==> src/rtl/fifo_reader.sv <==
// Read-side controller for the request fifo: issues pops against a one-cycle registered
// read port, re-presents words through a 2-entry valid/ready buffer, and watches the wrap toggle.
module fifo_reader #(
  parameter int WIDTH      = 8,
  parameter int FIFO_DEPTH = 64,
  parameter int CNT_WIDTH  = 16
) (
  input  logic                 clk,
  input  logic                 rst,
  input  logic                 en,
  input  logic                 flush,
  input  logic                 fifo_empty,
  input  logic [WIDTH-1:0]     fifo_rdata,
  input  logic                 fifo_rd_tog,
  input  logic                 fifo_error,
  output logic                 fifo_rd_en,
  output logic [WIDTH-1:0]     out_data,
  output logic                 out_valid,
  input  logic                 out_ready,
  output logic [CNT_WIDTH-1:0] pop_count,
  output logic                 err_sticky
);

  localparam int WRAP_W = (FIFO_DEPTH > 1) ? $clog2(FIFO_DEPTH) : 1;
  localparam logic [WRAP_W-1:0] WRAP_LAST = WRAP_W'(FIFO_DEPTH - 1);

  logic [1:0]           r_occ;
  logic                 r_inflight;
  logic [WIDTH-1:0]     r_buf0;
  logic [WIDTH-1:0]     r_buf1;
  logic                 r_out_valid;
  logic [CNT_WIDTH-1:0] r_pop_count;
  logic [WRAP_W-1:0]    r_wrap_cnt;
  logic                 r_exp_tog;
  logic                 r_err_sticky;

  logic                 w_pop;
  logic [3:0]           w_level;
  logic [1:0]           w_tail;
  logic                 w_rd_en;
  logic                 w_tog_err;

  // Occupancy after this edge's capture and pop; a read is only issued if that leaves a free slot.
  always_comb begin
    w_pop     = r_out_valid & out_ready;
    w_level   = {2'b00, r_occ} + {3'b000, r_inflight} - {3'b000, w_pop};
    w_tail    = r_occ - {1'b0, w_pop};
    w_rd_en   = ~rst & en & ~flush & ~fifo_empty & (w_level < 4'd2);
    w_tog_err = ~r_inflight & (fifo_rd_tog != r_exp_tog);
  end

  // Occupancy, in-flight tracking and head-valid flag.
  always_ff @(posedge clk or posedge rst) begin
    if (rst) begin
      r_occ       <= 2'd0;
      r_inflight  <= 1'b0;
      r_out_valid <= 1'b0;
    end else if (flush) begin
      r_occ       <= 2'd0;
      r_inflight  <= 1'b0;
      r_out_valid <= 1'b0;
    end else begin
      r_occ       <= w_level[1:0];
      r_inflight  <= w_rd_en;
      r_out_valid <= (w_level[1:0] != 2'd0);
    end
  end

  // Buffer storage: head shifts on pop, returning word lands in the slot just past the survivors.
  always_ff @(posedge clk or posedge rst) begin
    if (rst) begin
      r_buf0 <= '0;
      r_buf1 <= '0;
    end else if (flush) begin
      r_buf0 <= r_buf0;
      r_buf1 <= r_buf1;
    end else begin
      if (w_pop && (r_occ == 2'd2)) begin
        r_buf0 <= r_buf1;
      end else begin
        r_buf0 <= r_buf0;
      end
      if (r_inflight) begin
        case (w_tail)
          2'd0:    r_buf0 <= fifo_rdata;
          2'd1:    r_buf1 <= fifo_rdata;
          default: r_buf1 <= r_buf1;
        endcase
      end else begin
        r_buf1 <= r_buf1;
      end
    end
  end

  // Read counter and wrap-toggle prediction; the fifo flips its toggle on the same read.
  always_ff @(posedge clk or posedge rst) begin
    if (rst) begin
      r_pop_count <= '0;
      r_wrap_cnt  <= '0;
      r_exp_tog   <= 1'b0;
    end else if (w_rd_en) begin
      r_pop_count <= r_pop_count + {{(CNT_WIDTH-1){1'b0}}, 1'b1};
      if (r_wrap_cnt == WRAP_LAST) begin
        r_wrap_cnt <= '0;
        r_exp_tog  <= ~r_exp_tog;
      end else begin
        r_wrap_cnt <= r_wrap_cnt + {{(WRAP_W-1){1'b0}}, 1'b1};
        r_exp_tog  <= r_exp_tog;
      end
    end else begin
      r_pop_count <= r_pop_count;
      r_wrap_cnt  <= r_wrap_cnt;
      r_exp_tog   <= r_exp_tog;
    end
  end

  // Sticky error: toggle disagreement is only judged while no read is outstanding.
  always_ff @(posedge clk or posedge rst) begin
    if (rst) begin
      r_err_sticky <= 1'b0;
    end else if (fifo_error || w_tog_err) begin
      r_err_sticky <= 1'b1;
    end else begin
      r_err_sticky <= r_err_sticky;
    end
  end

  assign fifo_rd_en = w_rd_en;
  assign out_data   = r_buf0;
  assign out_valid  = r_out_valid;
  assign pop_count  = r_pop_count;
  assign err_sticky = r_err_sticky;

endmodule

==> config.mk <==
export PLATFORM = asap7
export DESIGN_NAME = fifo_reader
export DESIGN_NICKNAME = d
export VERILOG_FILES = /design/src/rtl/fifo_reader.sv
export SDC_FILE = /design/constraint.sdc
export NUM_CORES = 1
export LEC_CHECK = 0
export BUFFER_PORTS_ARGS = -buffer_cell BUFx2_ASAP7_75t_R
export CAP_MARGIN = 20
export CORE_UTILIZATION = 61
export CORNER = BC
export CTS_CLUSTER_DIAMETER = 30
export DETAILED_ROUTE_END_ITERATION = 6
export PLACE_DENSITY = 0.87
export RECOVER_POWER = 100
export SLEW_MARGIN = 0
export SYNTH_ARGS = -nofsm -noshare
export SYNTH_HDL_FRONTEND = slang
export SYNTH_SLANG_ARGS = --single-unit
==> constraint.sdc <==
# times in ps, capacitances in fF
create_clock -name clk -period 633 [get_ports clk]
set_input_delay 126.6 -clock clk [delete_from_list [all_inputs] [get_ports clk]]
set_output_delay 126.6 -clock clk [all_outputs]
set_load 0.5 [all_outputs]
==> flow_summary.toml, run 1 <==
[sta]
tightest_slew_ps = 150
fmax_mhz = 2270
slew_viol_final = 0
layout_min_cycle_time_ps = 441
hold_viol = 0
setup_viol = 0
setup_tns_ps = 0
skew_ps = 4.09
fin_crit_sh = 0.697
slew_headroom = 0.531
rsz0062_at_grt = "no"

[worst_setup_path]
worstSetupStartpointType = "primary input"
critPathMaxFanout = 21
required_ps = 506
critPathMostFrequentCell = "BUFx2"
r2r_slack_ps = 368
max_stage_delay_ps = 59
crit_slowest_cell = "OR3x1"
cp.arrival_ps = 315
crit_chain = "BUFx2, OR5x1, OR3x1, INVx1, BUFx2"
crit_type = "primary input to output port"
ff2ff_path_depth = 6
end_kind = "output port"
r2r-start = "r_occ[1]"
cp_num_buf_inv = 3
path_delay_family = "simple AND/OR/NAND/NOR gates"
r2r_end = "pop_count[1]"

[cells_and_area]
diodes = 0
drive_gt1_frac = 0.324
ff_latch_area_sq_um = 16.7
fill_cells = 260
nNetsFinal = 305
multi_input_area_sq_um = 13.0
final_area_sq_um = 38.8
fin_util = 0.764
syn_to_final_growth_pct = 19.1

[worst_hold_path]
holdPathEnd = "out_data[2]"
min_path_type = "flop to flop"
worstHoldPathCells = 1
min-delay-start = "out_data[2]"

[clock_tree]
cts_tree = "built"
clock_path_buffers = 2
ctsResizeCount = 0
postCtsHoldBufs = 0
path_clk_slew_ps = 27
cts_sinks = 44
insertion_delay_ps = 41
cts_max_level = 2
cts_buffers = 5
post-cts-setup-buffer-count = 0
cts-root-buf = "BUFx2"

[power_and_ir_drop]
p_per_area_nw_per_um2 = 8300
finalPower_w = 0.000322
irDropWorstVdd_mv = 2.00
power_leakage_nw = 18.1

[floorplanning]
coreArea_sq_um = 50.8
die_area_sq_um = 86.7
fp.dieW_um = 9.31
die_y_um = 9.31
rows = 26
pin_count = 43
initial_core_util = 0.642

[grt]
grt_max_degree = 45
grt_overflow_total = 0
grt_pass1_wl_um = 877
grt_use_total = 0.0779
grt_pass1_vias = 1981

[route]
avgViaCountPerCell = 6.15
num_vias = 2104
routed_wl_um = 521
drcViolationCount = 0
first_iter_violations = 67
antenna_left = 0
first_pass_iters = 5
wire_per_inst_um = 1.52

[placement]
port_buffers = 42
dpl_cell_area_sq_um = 38.2
routabilityCongestion = 0.537
dp.final_hpwl_um = 389

[outcome]
status = "finished, final reports clean"

[yosys]
syn_inst = 205
yosysUniqueCellTypes = 28
synth_top_area_share = 0.512
yosys_warnings = 1
synth_ff_type = "DFFASRHQNx1"
async_reset_ff_frac = 1.00
avgSynthCellArea_sq_um = 0.159
yosysSeqAreaShare = 0.512
synthesis.area_sq_um = 32.6
ys_top_cells_by_area = "DFFASRHQNx1 51%, XNOR2x2 5.9%, INVx1 5.5%"
synth_seq_cells = 44
synth_largest_area_cell = "DFFASRHQNx1"

[job]
cap_violations = 0
placed cells by master, fill, tap and decap left out, drive strengths merged, types with 9 or more instances in the layout:
cell type  instances
XNOR2             18
TIEHI             44
DFFASRHQN         44
OA21              10
INV               42
NAND2              9
OR3               11
BUF               51
power breakdown:
group | leakage [nW] | switching [W] | internal, W
registers | 5.08 | 0.0000324 | 0.000136
logic | 12.6 | 0.0000380 | 0.0000617
clock network | 0.457 | 0.0000323 | 0.0000218
total | 18.1 | 0.000103 | 0.000220
flip-flops by register name, indices dropped and copies added (netlist names):
register	count
pop_count	16
out_data	8
r_buf1	8
r_wrap_cnt	6
r_occ	2
err_sticky	1
out_valid	1
r_exp_tog	1
r_inflight	1
synthesized netlist by cell type (2+ instances only):
library cell and count:
OR3x1 11, XNOR2x1 6, OR2x2 2, DFFASRHQNx1 44
NAND2x1 9, OAI22x1 8, BUFx6f 3, XNOR2x2 12
OR5x1 8, BUFx3 4, OR4x1 8, OA21x2 10
AOI21x1 3, AND2x2 5, OA22x2 8, XOR2x2 4
AO21x1 5, OAI21x1 3, INVx1 41, NOR2x1 3
per-stage QoR:
step	hold WS (ps)	worst slack (ps)	std cells
after floorplan	37.3	286	248
after global placement	38.4	208	334
after detailed placement	38.6	205	334
after CTS	38.7	204	342
after global routing	40.1	183	342
final	38.7	192	342
how the worst max path moves through the flow:
stage	start	to	slack [ps]	cells past startpoint
final	flush	fifo_rd_en	192	5
after global routing	flush	fifo_rd_en	183	5
after CTS	flush	fifo_rd_en	204	5
after detailed placement	flush	fifo_rd_en	205	5
after global placement	flush	fifo_rd_en	208	5
after floorplan	en	fifo_rd_en	286	5
cell families after synthesis:
family          count (synthesis)  share of synthesized area
other cells                     1                    0.00134
flops                          44                      0.512
xor+xnor                       22                      0.111
buf+inv                        51                     0.0868
simple gates                   48                      0.141
compound gates                 39                      0.148
metal layers:
metal	share of wire	wire [um]	track usage	up-vias
M7	0	0	0	-
M6	0	0	0	0
M5	0.044	23	0.0303	0
M4	0.083	43	0.0277	29
M3	0.51	268	0.161	143
M2	0.36	185	0.163	1143
M1	-	-	-	789
worst register-to-register path, stage delays in order, from the launching register on:
cell	delay, ps
DFFASRHQNx1	69
AOI21x1	12
OR5x1	34
OR3x1	59
INVx1	44
AO21x1	20
AND2x2	14
final cells by class:
type                       count  share of cell area
clock buffer                   8              0.0176
inverter                      42              0.0473
multi-input combinational    109               0.336
sequential                    44               0.430
tap                           52              0.0391
tie                           44              0.0496
timing repair buffer          43              0.0807
Power figures use the tool's default switching activity.
==> inputs of run 2 (changes only) <==
--- a/config.mk
+++ b/config.mk
@@ -7,11 +7,11 @@
 export LEC_CHECK = 0
 export BUFFER_PORTS_ARGS = -buffer_cell BUFx2_ASAP7_75t_R
 export CAP_MARGIN = 20
-export CORE_UTILIZATION = 61
+export CORE_UTILIZATION = 51
 export CORNER = BC
 export CTS_CLUSTER_DIAMETER = 30
 export DETAILED_ROUTE_END_ITERATION = 6
-export PLACE_DENSITY = 0.87
+export PLACE_DENSITY = 0.78
 export RECOVER_POWER = 100
 export SLEW_MARGIN = 0
 export SYNTH_ARGS = -nofsm -noshare
==> constraint.sdc (replaced) <==
# times in ps, capacitances in fF
create_clock -name clk -period 390 [get_ports clk]
set_input_delay 78 -clock clk [delete_from_list [all_inputs] [get_ports clk]]
set_output_delay 78 -clock clk [all_outputs]
set_load 0.5 [all_outputs]
==> flow_summary.toml, run 2 (synthesized netlist as in run 1, its figures left out) <==
[worst_setup_path]
crit_cells = 5
crit_type = "flop to output port"
ff2ff_path_depth = 6
cp_num_buf_inv = 2
end_kind = "output port"
cp.arrival_ps = 216
required_ps = 312
crit_slowest_cell = "DFFASRHQNx1"
max_stage_delay_ps = 69
crit_chain = "AOI21x1, OR5x1, OR3x1, INVx1, BUFx2"
path_delay_family = "flip-flops"
critPathMaxFanout = 8
worstSetupStartpointType = "flop"

[cells_and_area]
diodes = 0
syn_to_final_growth_pct = 20.0
layout_commonest_cell = "BUFx2"
drive_gt1_frac = 0.326
nNetsFinal = 306
final_cell_mix = "50 x BUFx2, 44 x DFFASRHQNx1, 44 x TIEHIx1"
fin_cells = 349
largest_reg_flops = 16
fin_util = 0.630
fill_cells = 325

[route]
routed_wl_um = 525
avgViaCountPerCell = 6.03
first_pass_iters = 3
wire_per_inst_um = 1.50
first_iter_violations = 45
drcViolationCount = 0
num_vias = 2103
antenna_left = 0

[grt]
grt_pass1_vias = 2016
grt_overflow_total = 0
grt_max_degree = 31
grt_pass1_wl_um = 881
grt_use_total = 0.0672

[sta]
rsz0062_at_grt = "no"
tightest_slew_ps = 180
hold_ws_ps = 39.1
hold_viol = 0
fmax_mhz = 3410
skew_ps = 4.16
layout_min_cycle_time_ps = 293
setup_tns_ps = 0
setup_viol = 0
slew_headroom = 0.436
slew_viol_final = 0
fin_crit_sh = 0.753

[clock_tree]
ctsResizeCount = 0
cts_sinks = 44
postCtsHoldBufs = 0
path_clk_slew_ps = 29
post-cts-setup-buffer-count = 0
cts_tree = "built"
insertion_delay_ps = 41
cts_buffers = 5
cts-root-buf = "BUFx2"
cts_max_level = 2
clock_path_buffers = 2

[floorplanning]
pin_count = 43
fp.dieW_um = 10.0
die_y_um = 10.0
initial_core_util = 0.525
die_area_sq_um = 99.9
rows = 29
coreArea_sq_um = 62.2

[power_and_ir_drop]
irDropWorstVdd_mv = 2.56
finalPower_w = 0.000530
p_per_area_nw_per_um2 = 13500
power_leakage_nw = 18.3

[worst_hold_path]
worstHoldPathCells = 1
min_path_type = "flop to flop"

[placement]
dp_cells = 341
dp.final_hpwl_um = 391
routabilityCongestion = 0.566
port_buffers = 42

[job]
cap_violations = 0

[outcome]
status = "finished, final reports clean"
-- run 2: cell types whose count changed in the layout (fill, tap and decap cells not counted) --
cell / change
INVx3: +1
BUFx12: +1
BUFx8: -1
-- run 2: layout make-up --
| type | instances | area [sq um] | share of cell area |
|---|---|---|---|
| flip-flops and latches | 44 | 16.7 | 0.426 |
| inverters | 42 | 1.84 | 0.0469 |
| tie cells | 44 | 1.92 | 0.0492 |
| well taps | 58 | 1.69 | 0.0432 |
| repair buffers | 44 | 3.21 | 0.0820 |
| clock buffers | 7 | 0.671 | 0.0171 |
| multi-input cells | 109 | 13.0 | 0.333 |
| clock inverters | 1 | 0.0729 | 0.00186 |
-- run 2: metrics by stage --
| step | cell area (sq um) | setup slack, ps |
|---|---|---|
| CTS | 39.2 | 102 |
| detailed placement | 38.4 | 115 |
| global placement | 38.4 | 115 |
| global route | 39.1 | 87.9 |
| finish | 39.1 | 96.5 |
| floorplan | 34.5 | 140 |
-- run 2: metal layers --
layer / vias to the layer above / routed length, um / global-route usage
M1: 791 / - / -
M2: 1168 / 199 / 0.145
M3: 120 / 257 / 0.134
M4: 24 / 51 / 0.0304
M5: 0 / 17 / 0.0193
M6: 0 / 0 / 0
M7: - / 0 / 0
-- run 2: power breakdown --
part	leakage, nW	switching [W]	total (W)	internal (W)
sequential	5.08	0.0000528	0.000274	0.000221
combinational	12.7	0.0000617	0.000162	0.000100
clock	0.538	0.0000550	0.0000945	0.0000395
total	18.3	0.000169	0.000530	0.000361
-- run 2: path summary, 6_finish.rpt --
check / end / startpoint / slack (ps)
max reg2reg: r_exp_tog / r_inflight / 142
max: fifo_rd_en / r_occ[1] / 97
min reg2reg: out_data[1] / out_data[1] / 39
min: out_data[1] / out_data[1] / 39
min in group asynchronous: err_sticky / rst / 79
max in group asynchronous: out_data[1] / rst / 223
==> inputs of run 3 (changes only) <==
--- a/config.mk
+++ b/config.mk
@@ -7,11 +7,11 @@
 export LEC_CHECK = 0
 export BUFFER_PORTS_ARGS = -buffer_cell BUFx2_ASAP7_75t_R
 export CAP_MARGIN = 20
-export CORE_UTILIZATION = 51
+export CORE_UTILIZATION = 56
 export CORNER = BC
 export CTS_CLUSTER_DIAMETER = 30
 export DETAILED_ROUTE_END_ITERATION = 6
-export PLACE_DENSITY = 0.78
+export PLACE_DENSITY = 0.81
 export RECOVER_POWER = 100
 export SLEW_MARGIN = 0
 export SYNTH_ARGS = -nofsm -noshare
==> constraint.sdc (replaced) <==
# times in ps, capacitances in fF
create_clock -name clk -period 300 [get_ports clk]
set_input_delay 60 -clock clk [delete_from_list [all_inputs] [get_ports clk]]
set_output_delay 60 -clock clk [all_outputs]
set_load 0.5 [all_outputs]
==> flow_summary.toml, run 3 (synthesized netlist as in run 1, its figures left out) <==
[cells_and_area]
diodes = 0
layout_commonest_cell = "BUFx2"
syn_to_final_growth_pct = 20.6
drive_gt1_frac = 0.336
fill_cells = 294
final_cell_mix = "50 x BUFx2, 44 x DFFASRHQNx1, 44 x TIEHIx1"
largest_reg_flops = 16
nNetsFinal = 310

[clock_tree]
cts_tree = "built"
cts_buffers = 5
clock_path_buffers = 2
insertion_delay_ps = 41
cts-root-buf = "BUFx2"
path_clk_slew_ps = 30
postCtsHoldBufs = 0
ctsResizeCount = 0
post-cts-setup-buffer-count = 0
cts_sinks = 44
cts_max_level = 2

[sta]
setup_viol = 0
tightest_slew_ps = 122
skew_ps = 3.48
fmax_mhz = 3570
setup_tns_ps = 0
slew_headroom = 0.619
hold_viol = 0
hold_ws_ps = 18.2
fin_crit_sh = 0.933
layout_min_cycle_time_ps = 280
rsz0062_at_grt = "no"
slew_viol_final = 0

[floorplanning]
rows = 27
die_area_sq_um = 92.7
pin_count = 43
die_y_um = 9.63
coreArea_sq_um = 55.1
initial_core_util = 0.592
fp.dieW_um = 9.63

[route]
routed-wl-m4_um = 50
num_vias = 2131
drcViolationCount = 0
first_pass_iters = 4
first_iter_violations = 59
antenna_left = 0
routed_wl_um = 517
avgViaCountPerCell = 6.11
wl_m3_um = 261
wl_m2_um = 179
wire_per_inst_um = 1.48

[grt]
grt_overflow_total = 0
grt_max_degree = 41
grt_use_total = 0.0724
grt_pass1_wl_um = 837
grt_pass1_vias = 1955

[power_and_ir_drop]
p_per_area_nw_per_um2 = 17400
power_leakage_nw = 18.7
irDropWorstVdd_mv = 4.43

[worst_setup_path]
cp.arrival_ps = 220
worstSetupStartpointType = "flop"
r2r_slack_ps = 50
end_kind = "output port"
ff2ff_path_depth = 6
critPathMaxFanout = 7
required_ps = 240
crit_type = "flop to output port"

[placement]
dp.final_hpwl_um = 390
port_buffers = 42
routabilityCongestion = 0.537

[outcome]
status = "finished, final reports clean"

[job]
cap_violations = 0

[worst_hold_path]
min_path_type = "primary input to async pin"
==> run 3: cell types whose count changed in the layout (fill, tap and decap cells not counted) <==
cell / delta
BUFx12: -1
BUFx3: +3
BUFx8: +1
INVx3: -1
INVx4: +2
==> run 3: path summary, 6_finish.rpt <==
kind | from | end
worst max-delay path | r_occ[0] | fifo_rd_en
min in group clk | fifo_rdata[3] | r_buf1[3]
worst max register to register | r_occ[0] | r_exp_tog
max in group asynchronous | rst | r_buf1[4]
worst min-delay path | rst | pop_count[3]
worst min register to register | out_data[1] | out_data[1]
==> run 3: power breakdown <==
| group | internal (W) | switching [W] | total, W |
|---|---|---|---|
| clock network | 0.0000423 | 0.0000758 | 0.000118 |
| logic | 0.000132 | 0.0000839 | 0.000216 |
| registers | 0.000287 | 0.0000643 | 0.000351 |
| total | 0.000461 | 0.000224 | 0.000685 |
==> run 3: layout make-up <==
| class | instances | area (sq um) | area share |
|---|---|---|---|
| sequential | 44 | 16.7 | 0.424 |
| multi-input combinational | 109 | 13.0 | 0.332 |
| timing repair buffer | 48 | 3.54 | 0.0901 |
| tie | 44 | 1.92 | 0.0489 |
| inverter | 42 | 1.84 | 0.0467 |
| tap | 54 | 1.57 | 0.0400 |
| clock buffer | 6 | 0.539 | 0.0137 |
| clock inverter | 2 | 0.175 | 0.00445 |
==> run 3: through the flow <==
stage,util,instance area [sq um],total power [W],std cells,setup slack (ps)
floorplan,-,34.5,0.000515,248,83.8
global placement,0.702,38.7,0.000570,341,57.2
detailed placement,0.702,38.7,0.000575,341,55.5
CTS,0.715,39.4,0.000688,349,28.3
global route,0.713,39.3,0.000709,349,13.2
finish,0.713,39.3,0.000685,349,20.0
==> run 3: per-layer routing <==
layer  part of all wire  track usage  up-vias
M7                    0            0        -
M3                 0.50        0.143      118
M1                    -            -      801
M5                0.048       0.0270        0
M6                    0            0        0
M4                0.097       0.0322       30
M2                 0.35        0.155     1182
==> run 3: worst max-delay path, cell delays in order, from the launching register on <==
cell	delay (ps)
DFFASRHQNx1	63
AOI21x1	10
OR5x1	34
OR3x1	30
INVx1	22
BUFx2	18
